**config.mk**
```make
export PLATFORM = asap7
export DESIGN_NAME = loadable_counter_sequencer
export DESIGN_NICKNAME = d
export VERILOG_FILES = /design/src/rtl/loadable_counter_sequencer_pkg.sv /design/src/rtl/parameterized_loadable_counter.sv /design/src/rtl/loadable_counter_sequencer.sv
export SDC_FILE = /design/constraint.sdc
export NUM_CORES = 1
export LEC_CHECK = 0
export BUFFER_PORTS_ARGS = -buffer_cell BUFx2_ASAP7_75t_R
export CAP_MARGIN = 20
export CORE_AREA = 1 1 7.9 8.1
export CORNER = TC
export DETAILED_ROUTE_END_ITERATION = 16
export DIE_AREA = 0 0 8.9 9.1
export PLACE_DENSITY_LB_ADDON = 0.15
export SLEW_MARGIN = 20
export SYNTH_ARGS = -nofsm -noshare
export SYNTH_HDL_FRONTEND = slang
export SYNTH_SLANG_ARGS = --single-unit
```
**constraint.sdc**
```tcl
# times in ps, capacitances in fF
create_clock -name clk -period 850 [get_ports clk]
set_clock_uncertainty 20 [all_clocks]
set_input_delay 85 -clock clk [delete_from_list [all_inputs] [get_ports clk]]
set_output_delay 85 -clock clk [all_outputs]
set_load 5 [all_outputs]
```
**src/rtl/loadable_counter_sequencer_pkg.sv**
```systemverilog
// Shared types and constants for the loadable counter sequencer.
// Imported by the controller and by anything that needs to decode its state.
package loadable_counter_seq_pkg;

  typedef enum logic [1:0] {
    IDLE = 2'd0,
    LOAD = 2'd1,
    RUN  = 2'd2,
    DONE = 2'd3
  } state_e;

  localparam logic MODE_ONESHOT  = 1'b0;
  localparam logic MODE_PERIODIC = 1'b1;

endpackage

```
**src/rtl/parameterized_loadable_counter.sv**
```systemverilog
// Loadable up-counter: load has priority over enable; wraps naturally at 2^WIDTH.
module parameterized_loadable_counter #(
  parameter int WIDTH = 8
) (
  input  logic             clk,
  input  logic             rst_n,
  input  logic             load,
  input  logic             enable,
  input  logic [WIDTH-1:0] data_in,
  output logic [WIDTH-1:0] count
);

  localparam logic [WIDTH-1:0] ONE = WIDTH'(1);

  logic [WIDTH-1:0] count_d, count_q;

  // NOTE: every always_comb output gets a default first so no path leaves it unassigned (no latch).
  always_comb begin
    count_d = count_q;
    if (load) begin
      count_d = data_in;
    end else if (enable) begin
      count_d = count_q + ONE;
    end
  end

  // NOTE: state registers use non-blocking (<=) so all flops update together at the edge.
  always_ff @(posedge clk or negedge rst_n) begin
    if (!rst_n) begin
      count_q <= '0;
    end else begin
      count_q <= count_d;
    end
  end

  assign count = count_q;

endmodule

```
**src/rtl/loadable_counter_sequencer.sv**
```systemverilog
// Interval timer controller: accepts a job over valid/ready, sequences the loadable
// counter through load/run periods, and emits tick per period and done per one-shot job.
module loadable_counter_sequencer
  import loadable_counter_seq_pkg::*;
#(
  parameter int WIDTH = 8,
  parameter int REP_W = 4
) (
  input  logic             clk,
  input  logic             rst_n,
  input  logic             cfg_valid,
  output logic             cfg_ready,
  input  logic [WIDTH-1:0] cfg_start,
  input  logic [WIDTH-1:0] cfg_limit,
  input  logic             cfg_periodic,
  input  logic [REP_W-1:0] cfg_reps,
  input  logic             pause,
  input  logic             abort,
  output logic             busy,
  output logic             tick,
  output logic             done,
  output logic [WIDTH-1:0] count,
  output logic [REP_W-1:0] rep_left
);

  localparam logic [REP_W-1:0] REP_ONE = REP_W'(1);

  state_e           state_q, state_d;
  logic [WIDTH-1:0] start_q, start_d;
  logic [WIDTH-1:0] limit_q, limit_d;
  logic             periodic_q, periodic_d;
  logic [REP_W-1:0] rep_left_q, rep_left_d;
  logic             tick_q, tick_d;
  logic             done_q, done_d;

  logic             reload_hit;
  logic             ctr_load;
  logic             ctr_enable;
  logic [WIDTH-1:0] ctr_count;

  // Abort freezes the counter as well as the FSM, so count holds where it was.
  assign reload_hit = (state_q == RUN) && !pause && !abort && (ctr_count == limit_q);
  assign ctr_load   = ((state_q == LOAD) && !abort) || reload_hit;
  assign ctr_enable = (state_q == RUN) && !pause && !abort;

  parameterized_loadable_counter #(
    .WIDTH(WIDTH)
  ) u_counter (
    .clk    (clk),
    .rst_n  (rst_n),
    .load   (ctr_load),
    .enable (ctr_enable),
    .data_in(start_q),
    .count  (ctr_count)
  );

  always_comb begin
    state_d    = state_q;
    start_d    = start_q;
    limit_d    = limit_q;
    periodic_d = periodic_q;
    rep_left_d = rep_left_q;
    tick_d     = 1'b0;
    done_d     = 1'b0;

    case (state_q)
      IDLE: begin
        if (cfg_valid) begin
          start_d    = cfg_start;
          limit_d    = cfg_limit;
          periodic_d = cfg_periodic;
          rep_left_d = (cfg_reps == '0) ? REP_ONE : cfg_reps;
          state_d    = LOAD;
        end
      end
      LOAD: state_d = RUN;
      RUN: begin
        if (reload_hit) begin
          tick_d = 1'b1;
          if (periodic_q == MODE_ONESHOT) begin
            rep_left_d = rep_left_q - REP_ONE;
            if (rep_left_q == REP_ONE) begin
              state_d = DONE;
              done_d  = 1'b1;
            end
          end
        end
      end
      DONE:    state_d = IDLE;
      default: state_d = IDLE;
    endcase

    // reload_hit already excludes abort, so only the state needs overriding here.
    if (abort && (state_q != IDLE)) begin
      state_d = IDLE;
    end
  end

  always_ff @(posedge clk or negedge rst_n) begin
    if (!rst_n) begin
      state_q    <= IDLE;
      start_q    <= '0;
      limit_q    <= '0;
      periodic_q <= MODE_ONESHOT;
      rep_left_q <= '0;
      tick_q     <= 1'b0;
      done_q     <= 1'b0;
    end else begin
      state_q    <= state_d;
      start_q    <= start_d;
      limit_q    <= limit_d;
      periodic_q <= periodic_d;
      rep_left_q <= rep_left_d;
      tick_q     <= tick_d;
      done_q     <= done_d;
    end
  end

  assign cfg_ready = (state_q == IDLE);
  assign busy      = (state_q != IDLE);
  assign tick      = tick_q;
  assign done      = done_q;
  assign count     = ctr_count;
  assign rep_left  = rep_left_q;

endmodule

```
==> results.cfg, run 1 <==
[yosys]
synthTopCellsByCount = DFFASRHQNx1, AO21x1, INVx1
synthTopCellsByArea = DFFASRHQNx1, AO21x1, XNOR2x2, NOR2x1, INVx1
syn_avg_cell_area_um2 = 0.150
synth_fa_ha_area_share_pct = 0
syn_inst = 183
synth_top_cell_by_area = DFFASRHQNx1
synth-seq-area-share_pct = 45.5
synthSimpleGateAreaFrac_pct = 21.9
synth_ff_type = DFFASRHQNx1
yosys_warnings = 1
async_flop_share_pct = 100
yosysTopAreaCellShare_pct = 45.5
synth.distinct_cells = 36
synth-seq-cells = 33
synth_compound_gate_area_share_pct = 17.5
synth.most_common_cell = DFFASRHQNx1
synth_comb_area_leader = simple AND/OR/NAND/NOR gates
synth_xor_area_share_pct = 8.38
synth_area_um2 = 27.5

[sta]
finalCriticalPeriod_ps = 330
finalSetupTns_ps = 0
slew_viol_final = 0
setup_viol = 0
hold_viol = 0
grt_setup_unrepaired = no
fmax_mhz = 3030
slew-limit-headroom_pct = 55.2
holdWs_ps = 29.0
worst_pin_slew_ps = 143
period_share_pct = 38.8

[min_path]
hold_path.class = in2reg
worstHoldStart = cfg_limit[6]

[routing]
top_layer_used = M5
drtIter0Drc = 52
first_pass_iters = 2
drtAntennaViolNets = 0
dr_total_vias = 1996
wl_per_cell_um = 1.59
viasPerCell = 6.42
m4_length_um = 46
drc_errors = 0
drt-total-wl_um = 496
wl_m3_um = 250
wl_m2_um = 173

[power_and_ir_drop]
p_int_mw = 0.106
p_sw_share_pct = 40.9
seq_power_share_pct = 41.1
clock_power_share_pct = 13.2
combPwrFrac_pct = 45.7
p_leak_nw = 20.8
ir_worst_vdd_mv = 1.01
switchingPower_mw = 0.0735
power_density_nw_per_um2 = 5360

[clock_network]
cts_hold_buf = 0
clk_pin_slew_ps = 29
numCtsBuffers = 5
htree_levels = 2
clockRootBuffer = BUFx2
cts_tree = done
clockBufferDepth = 2
cts_resized = 0
cts.sinks = 33
post-cts-setup-buffers = 0
worstSkewPairLatency_ps = 51

[worst_setup_path]
critPathCaptureType = primary output
cp.required_ps = 745
crit_arrival_ps = 225
crit_type = reg2out
cp-startpoint = state_q[0]
crit-reg2reg-launch = state_q[1]
crit_fanout = 9
crit_path_start_kind = flop

[placed_design]
portBuffers = 41
gp_congestion = 0.524
dp_hpwl_um = 387

[global_route]
gr-total-overflow = 0
grt_max_degree = 34
grt_first_pass_wirelength_um = 823
grt_use_total_pct = 8.25
grt_pass1_vias = 1861

[finish]
fin_nets = 284
n_antenna_cell = 0
layout-drive-gt1-share_pct = 33.6
num-fill-cells = 275
area_growth_pct = 22.0

[floorplanning]
die_w_um = 8.90
initial_core_util_pct = 57.1
die_y_um = 9.10
ios = 42
die_area_um2 = 81.0
fp-row-count = 26
fp.coreArea_um2 = 48.1

[job]
drv_cap = 0

[outcome]
run_status = completed
## area by class of cell
class	count	area, um2	area share (%)
clock buffer	8	0.583	1.74
inverter	23	1.09	3.26
multi-input combinational	119	13.1	39.1
sequential	33	12.5	37.3
tap	52	1.52	4.52
tie	33	1.44	4.30
timing repair buffer	43	3.28	9.78
## cell families after synthesis
kind of cell,count (synthesis)
DFF,33
AOI/OAI and AO/OA,45
other,1
xor gates and xnor gates,14
buffers and inverters,30
and+or+nand+nor,60
## per-layer routing
layer | track usage (%) | vias to the layer above
M7 | 0 | -
M6 | 0 | 0
M5 | 3.21 | 0
M4 | 3.19 | 34
M3 | 16.7 | 129
M2 | 17.3 | 1097
M1 | - | 736
## worst paths after layout
kind,endpoint,slack [ps],depth (start not counted)
setup / recovery,cfg_ready,520,3
hold / removal,limit_q[6],29,2
setup reg to reg,u_counter.count[5],525,5
hold reg to reg,u_counter.count[4],36,1
max in group asynchronous,periodic_q,742,1
min in group asynchronous,limit_q[7],32,1
## metrics by stage
| step | setup slack (ps) | std cells | cell area (um2) | utilization (%) | total power, mW |
|---|---|---|---|---|---|
| after CTS | 520 | 311 | 33.5 | 69.7 | 0.180 |
| after global placement | 439 | 301 | 32.7 | 67.8 | 0.156 |
| after floorplan | 561 | 215 | 28.9 | - | 0.140 |
| after global routing | 509 | 311 | 33.5 | 69.7 | 0.186 |
| final | 520 | 311 | 33.5 | 69.7 | 0.180 |
| after detailed placement | 534 | 303 | 33.0 | 68.4 | 0.157 |
## power groups by stage
stage | Sequential [mW] | Clock [mW] | Combinational [mW]
floorplan | 0.0717 | 0 | 0.0682
global placement | 0.0751 | 0 | 0.0807
detailed placement | 0.0752 | 0 | 0.0820
CTS | 0.0738 | 0.0241 | 0.0823
global route | 0.0748 | 0.0256 | 0.0856
finish | 0.0739 | 0.0237 | 0.0822
## flip-flops by register name, summed over array words and instances, names as in the netlist
signal           count
limit_q              8
rep_left             4
periodic_q           1
state_q              2
start_q              8
u_counter.count      8
done                 1
tick                 1
## layout by cell type, fill, tap and decap left out, drive strengths merged, types with 2 or more instances in the layout
cell / n
NOR2: 14
AOI21: 3
AND3: 9
NAND3: 2
AO21: 23
AND4: 7
OR3: 7
AND5: 2
OR4: 6
XNOR2: 14
NAND2: 5
AND2: 5
OA211: 3
INV: 23
BUF: 51
OA21: 6
DFFASRHQN: 33
TIEHI: 33
OAI21: 5
## critical path, stage by stage, from the launching register on
cell and delay (ps):
DFFASRHQNx1 104, NAND2x1 30, INVx1 11, BUFx2 28
Note: power is estimated with default switching activity, not from simulation.
==> run 2: changes to the inputs <==
--- a/config.mk
+++ b/config.mk
@@ -5,12 +5,13 @@
 export SDC_FILE = /design/constraint.sdc
 export NUM_CORES = 1
 export LEC_CHECK = 0
+export ABC_AREA = 1
 export BUFFER_PORTS_ARGS = -buffer_cell BUFx2_ASAP7_75t_R
 export CAP_MARGIN = 20
-export CORE_AREA = 1 1 7.9 8.1
+export CORE_AREA = 1 1 9 9.2
 export CORNER = TC
 export DETAILED_ROUTE_END_ITERATION = 16
-export DIE_AREA = 0 0 8.9 9.1
+export DIE_AREA = 0 0 10 10.2
 export PLACE_DENSITY_LB_ADDON = 0.15
 export SLEW_MARGIN = 20
 export SYNTH_ARGS = -nofsm -noshare
==> constraint.sdc (replaced) <==
# times in ps, capacitances in fF
create_clock -name clk -period 290 [get_ports clk]
set_clock_uncertainty 20 [all_clocks]
set_input_delay 29 -clock clk [delete_from_list [all_inputs] [get_ports clk]]
set_output_delay 29 -clock clk [all_outputs]
set_load 5 [all_outputs]
==> results.cfg, run 2 <==
[power_and_ir_drop]
power_density_nw_per_um2 = 21700
p_leak_nw = 29.6
ir_worst_vdd_mv = 4.15

[worst_setup_path]
cp_slowest_cell = DFFASRHQNx1
crit_path_start_kind = flop
crit_type = reg2reg
crit_fanout = 5
cp.required_ps = 309
critPathCaptureType = flop
slowest_delay_ps = 76
cp_cell_sequence = BUFx3 > NOR3x1 > BUFx3 > NAND2x1 > NAND2x1 > AND3x1 > AND2x2 > NOR2x2 > NAND2x2
crit_arrival_ps = 303

[sta]
finalSetupTns_ps = 0
grt_setup_unrepaired = yes
worst_pin_slew_ps = 148
hold_viol = 0
setup_viol = 0
period_share_pct = 98.0
fmax_mhz = 3520
slew_viol_final = 0
final.setup.worst_slack_ps = 5.81
finalCriticalPeriod_ps = 284
slew-limit-headroom_pct = 53.8

[routing]
wl_m3_um = 261
wl_m2_um = 234
first_pass_iters = 3
drc_errors = 0
drtAntennaViolNets = 0
drt-total-wl_um = 564
m4_length_um = 43
dr_total_vias = 2255
wl_per_cell_um = 1.36
viasPerCell = 5.42
drtIter0Drc = 66

[yosys]
synth-seq-cells = 33
synth_top_cell_by_area = DFFASRHQNx1
synth_ff_type = DFFASRHQNx1
syn_inst = 214
yosys_warnings = 1
syn_avg_cell_area_um2 = 0.146
async_flop_share_pct = 100
synth-seq-area-share_pct = 40.1
synth.distinct_cells = 31
synth.most_common_cell = DFFASRHQNx1
synthTopCellsByArea = DFFASRHQNx1, NOR2x1, AO21x1, NAND2x1, NAND3x1
synth_area_um2 = 31.2
synthTopCellsByCount = DFFASRHQNx1, NOR2x1, AO21x1
yosysTopAreaCellShare_pct = 40.1

[clock_network]
worstSkewPairLatency_ps = 54
clockBufferDepth = 2
clk_pin_slew_ps = 36
htree_levels = 2
cts.sinks = 33
numCtsBuffers = 5
cts_tree = done
clockRootBuffer = BUFx2

[global_route]
grt_max_degree = 35
grt_use_total_pct = 7.32
grt_pass1_vias = 2100
grt_first_pass_wirelength_um = 943
gr-total-overflow = 0

[finish]
n_antenna_cell = 0
most-common-layout-cells = BUFx2, DFFASRHQNx1, TIEHIx1
fin_nets = 381
area_growth_pct = 37.8
final_cell_area_um2 = 43.0
multi_input_area_um2 = 17.0
num-fill-cells = 351
layout-drive-gt1-share_pct = 48.9
final-seq-area_um2 = 12.5
final_common_cell = BUFx2
fin_cells = 416

[floorplanning]
fp-row-count = 30
fp.coreArea_um2 = 64.3
ios = 42
initial_core_util_pct = 48.5
die_w_um = 10
die_area_um2 = 102
die_y_um = 10.2

[placed_design]
gp_congestion = 0.546
dp_worst_setup_slack_ps = 3.62
post_dp_cell_area_um2 = 38.4
portBuffers = 41
place_inst = 358
dp_hpwl_um = 431

[min_path]
hold_path.class = in2reg

[outcome]
run_status = completed

[job]
drv_cap = 0
-- run 2: cell types whose count changed after synthesis, sizes merged, moves of 3 or more --
cell,change
XOR2,+5
OR3,-6
NOR2,+24
OA21,-3
OR4,-6
AND3,-5
OA211,-3
AND4,-7
OAI21,+4
XNOR2,-6
NAND2,+22
NAND3,+8
-- run 2: cell type report --
cell class              count  area share, %
multi-input cells         147           39.5
flip-flops and latches     33           29.1
repair buffers            110           19.6
well taps                  60           4.07
tie cells                  33           3.36
inverters                  25           2.95
clock buffers               5          0.848
clock inverters             3          0.611
-- run 2: worst max-delay path: cells and delay by family, from the launching register on --
family | cells | cell delay, ps
buf+inv | 2 | 58
flops | 1 | 76
simple gates | 7 | 114
-- run 2: worst paths after layout --
path                                    start                  to  slack [ps]  cells past startpoint
hold / removal                   cfg_start[6]          start_q[6]           3                      4
hold reg to reg                    start_q[7]  u_counter.count[7]          50                      2
max in group asynchronous               rst_n          start_q[7]         207                      3
min in group asynchronous               rst_n  u_counter.count[2]           5                      3
setup reg to reg           u_counter.count[0]  u_counter.count[4]           6                      9
setup / recovery           u_counter.count[0]  u_counter.count[4]           6                      9
-- run 2: timing repair --
item	4_1_cts	5_1_grt
endpoints found under the hold margin	52	6
hold buffers	40	6
setup buffers	0	4
pin swaps	1	7
setup endpoints to repair	7	11
resized for setup	1	5
-- run 2: where the power goes --
| part | leakage (nW) | switching [mW] | total, mW | internal (mW) |
|---|---|---|---|---|
| Clock | 0.648 | 0.0519 | 0.0748 | 0.0229 |
| Combinational | 23.4 | 0.326 | 0.586 | 0.260 |
| Sequential | 5.57 | 0.0580 | 0.273 | 0.215 |
-- run 2: per-layer routing --
layer	track usage (%)	up-vias	part of all wire (%)
M1	-	918	-
M2	17.7	1212	41
M3	13.2	96	46
M4	2.32	29	7.6
M5	2.74	0	4.3
M6	0	0	0
M7	0	-	0
-- run 2: logic make-up (layout without fill, tap and decap cells) --
kind of cell,after synthesis,after routing,synth area share [%]
simple gates,93,93,33.2
xor+xnor,13,13,6.73
buf+inv,33,143,6.17
compound gates,41,41,13.6
other cells,1,33,0.140
flops,33,33,40.1
-- run 2: per-stage QoR --
step	hold slack, ps	utilization [%]	total power, mW
6_report	3.50	66.8	0.934
5_1_grt	0.0704	66.8	0.970
3_5_place_dp	33.8	59.7	0.829
2_1_floorplan	-12.2	-	0.719
4_1_cts	0.541	65.3	0.919
3_3_place_gp	33.4	59.7	0.826
==> run 3: changes to the inputs <==
==> constraint.sdc (replaced) <==
# times in ps, capacitances in fF
create_clock -name clk -period 290 [get_ports clk]
set_clock_uncertainty 20 [all_clocks]
set_input_delay 58 -clock clk [delete_from_list [all_inputs] [get_ports clk]]
set_output_delay 58 -clock clk [all_outputs]
set_load 5 [all_outputs]
==> results.cfg, run 3 (synthesis gave the netlist of run 2 again) <==
[outcome]
run_status = completed

[floorplanning]
ios = 42
fp.coreArea_um2 = 64.3
fp-row-count = 30
die_w_um = 10
die_y_um = 10.2
die_area_um2 = 102
initial_core_util_pct = 48.5

[power_and_ir_drop]
power_density_nw_per_um2 = 22700
ir_worst_vdd_mv = 5.03
p_leak_nw = 29.8

[sta]
slew_viol_final = 0
period_share_pct = 99.2
finalCriticalPeriod_ps = 288
grt_setup_unrepaired = yes
finalSetupTns_ps = 0
hold_viol = 0
holdWs_ps = 3.58
fmax_mhz = 3480
slew-limit-headroom_pct = 54.1
worst_pin_slew_ps = 147
setup_viol = 0

[clock_network]
htree_levels = 2
numCtsBuffers = 5
clk_pin_slew_ps = 36
cts_tree = done
clockBufferDepth = 2
cts.sinks = 33
clockRootBuffer = BUFx2
worstSkewPairLatency_ps = 53

[worst_setup_path]
crit_arrival_ps = 210
cp_slowest_cell = DFFASRHQNx1
crit_fanout = 4
crit_path_start_kind = flop
path_depth = 4
cp.required_ps = 212
r2r_cells = 9
crit_type = reg2out
critPathCaptureType = primary output
crit_buf_inv = 3
cp_cell_sequence = BUFx3 > AND2x4 > INVx2 > BUFx6f
slowest_delay_ps = 77
cpLargestDelayFamily = flip-flops

[global_route]
grt_util_m2_pct = 17.3
use_m3_pct = 13.2
grt_first_pass_wirelength_um = 921
m4_usage_pct = 2.40
grt_pass1_vias = 2040
grt_max_degree = 35
grt_use_total_pct = 7.18
gr-total-overflow = 0
busiest_layer = M2

[routing]
wl_per_cell_um = 1.37
drt-total-wl_um = 547
wl_m3_um = 256
wl_m2_um = 229
drc_errors = 0
viasPerCell = 5.43
first_pass_iters = 4
m4_length_um = 41
drtIter0Drc = 47
dr_total_vias = 2167
drtAntennaViolNets = 0

[finish]
final_common_cell = BUFx2
n_antenna_cell = 0
multi_input_area_um2 = 16.9
area_growth_pct = 35.0
num-fill-cells = 370
layout-drive-gt1-share_pct = 45.7
most-common-layout-cells = BUFx2, BUFx3, DFFASRHQNx1, TIEHIx1, NOR2x1
fin_nets = 364
final-seq-area_um2 = 12.5

[job]
drv_cap = 0

[placed_design]
gp_congestion = 0.573
dp_hpwl_um = 442
portBuffers = 41

[min_path]
hold_path.class = in2async
==> run 3: metal layers <==
metal	vias to the layer above	share of wire (%)
M7	-	0
M6	0	0
M5	0	3.7
M4	26	7.5
M3	96	47
M2	1161	42
M1	884	-
==> run 3: repair_timing <==
action / in CTS / in global routing
setup endpoints to repair: 5 / 16
hold buffers: 17 / 0
gates resized for setup: 7 / 8
cloned: 0 / 0
pin swaps: 2 / 5
hold endpoints to repair: 17 / 0
setup buffers: 1 / 8
==> run 3: report_power, final <==
group	switching [mW]	internal, mW	total [mW]
sequential	0.0567	0.215	0.272
clock	0.0514	0.0229	0.0743
combinational	0.325	0.283	0.609
total	0.433	0.522	0.955
==> run 3: cell type report <==
type	instances	area share (%)
Clock buffer	5	0.866
Clock inverter	3	0.623
Inverter	25	3.05
Multi-Input combinational cell	147	40.1
Sequential cell	33	29.7
Tap cell	60	4.16
Tie cell	33	3.43
Timing Repair Buffer	93	18.0
==> run 3: final timing paths <==
check                              startpoint                 end  slack (ps)
min in group clk                    cfg_valid          state_q[0]           5
min reg2reg                       rep_left[3]         rep_left[3]          51
max                                state_q[1]                busy           2
max in group asynchronous               rst_n         rep_left[1]         211
max reg2reg                u_counter.count[0]  u_counter.count[4]           6
min                                     rst_n  u_counter.count[4]           4
==> run 3: through the flow <==
stage                     utilization, %  instance area [um2]  std cells  setup slack (ps)  total power [mW]
after global placement              60.7                 39.0        365             -1.33             0.837
after CTS                           64.1                 41.2        391           -0.0437             0.935
after detailed placement            60.7                 39.0        365             -1.21             0.841
after floorplan                        -                 32.6        246             -19.8             0.719
final                               65.5                 42.1        399              2.31             0.955
after global routing                65.5                 42.1        399             -7.98             0.994
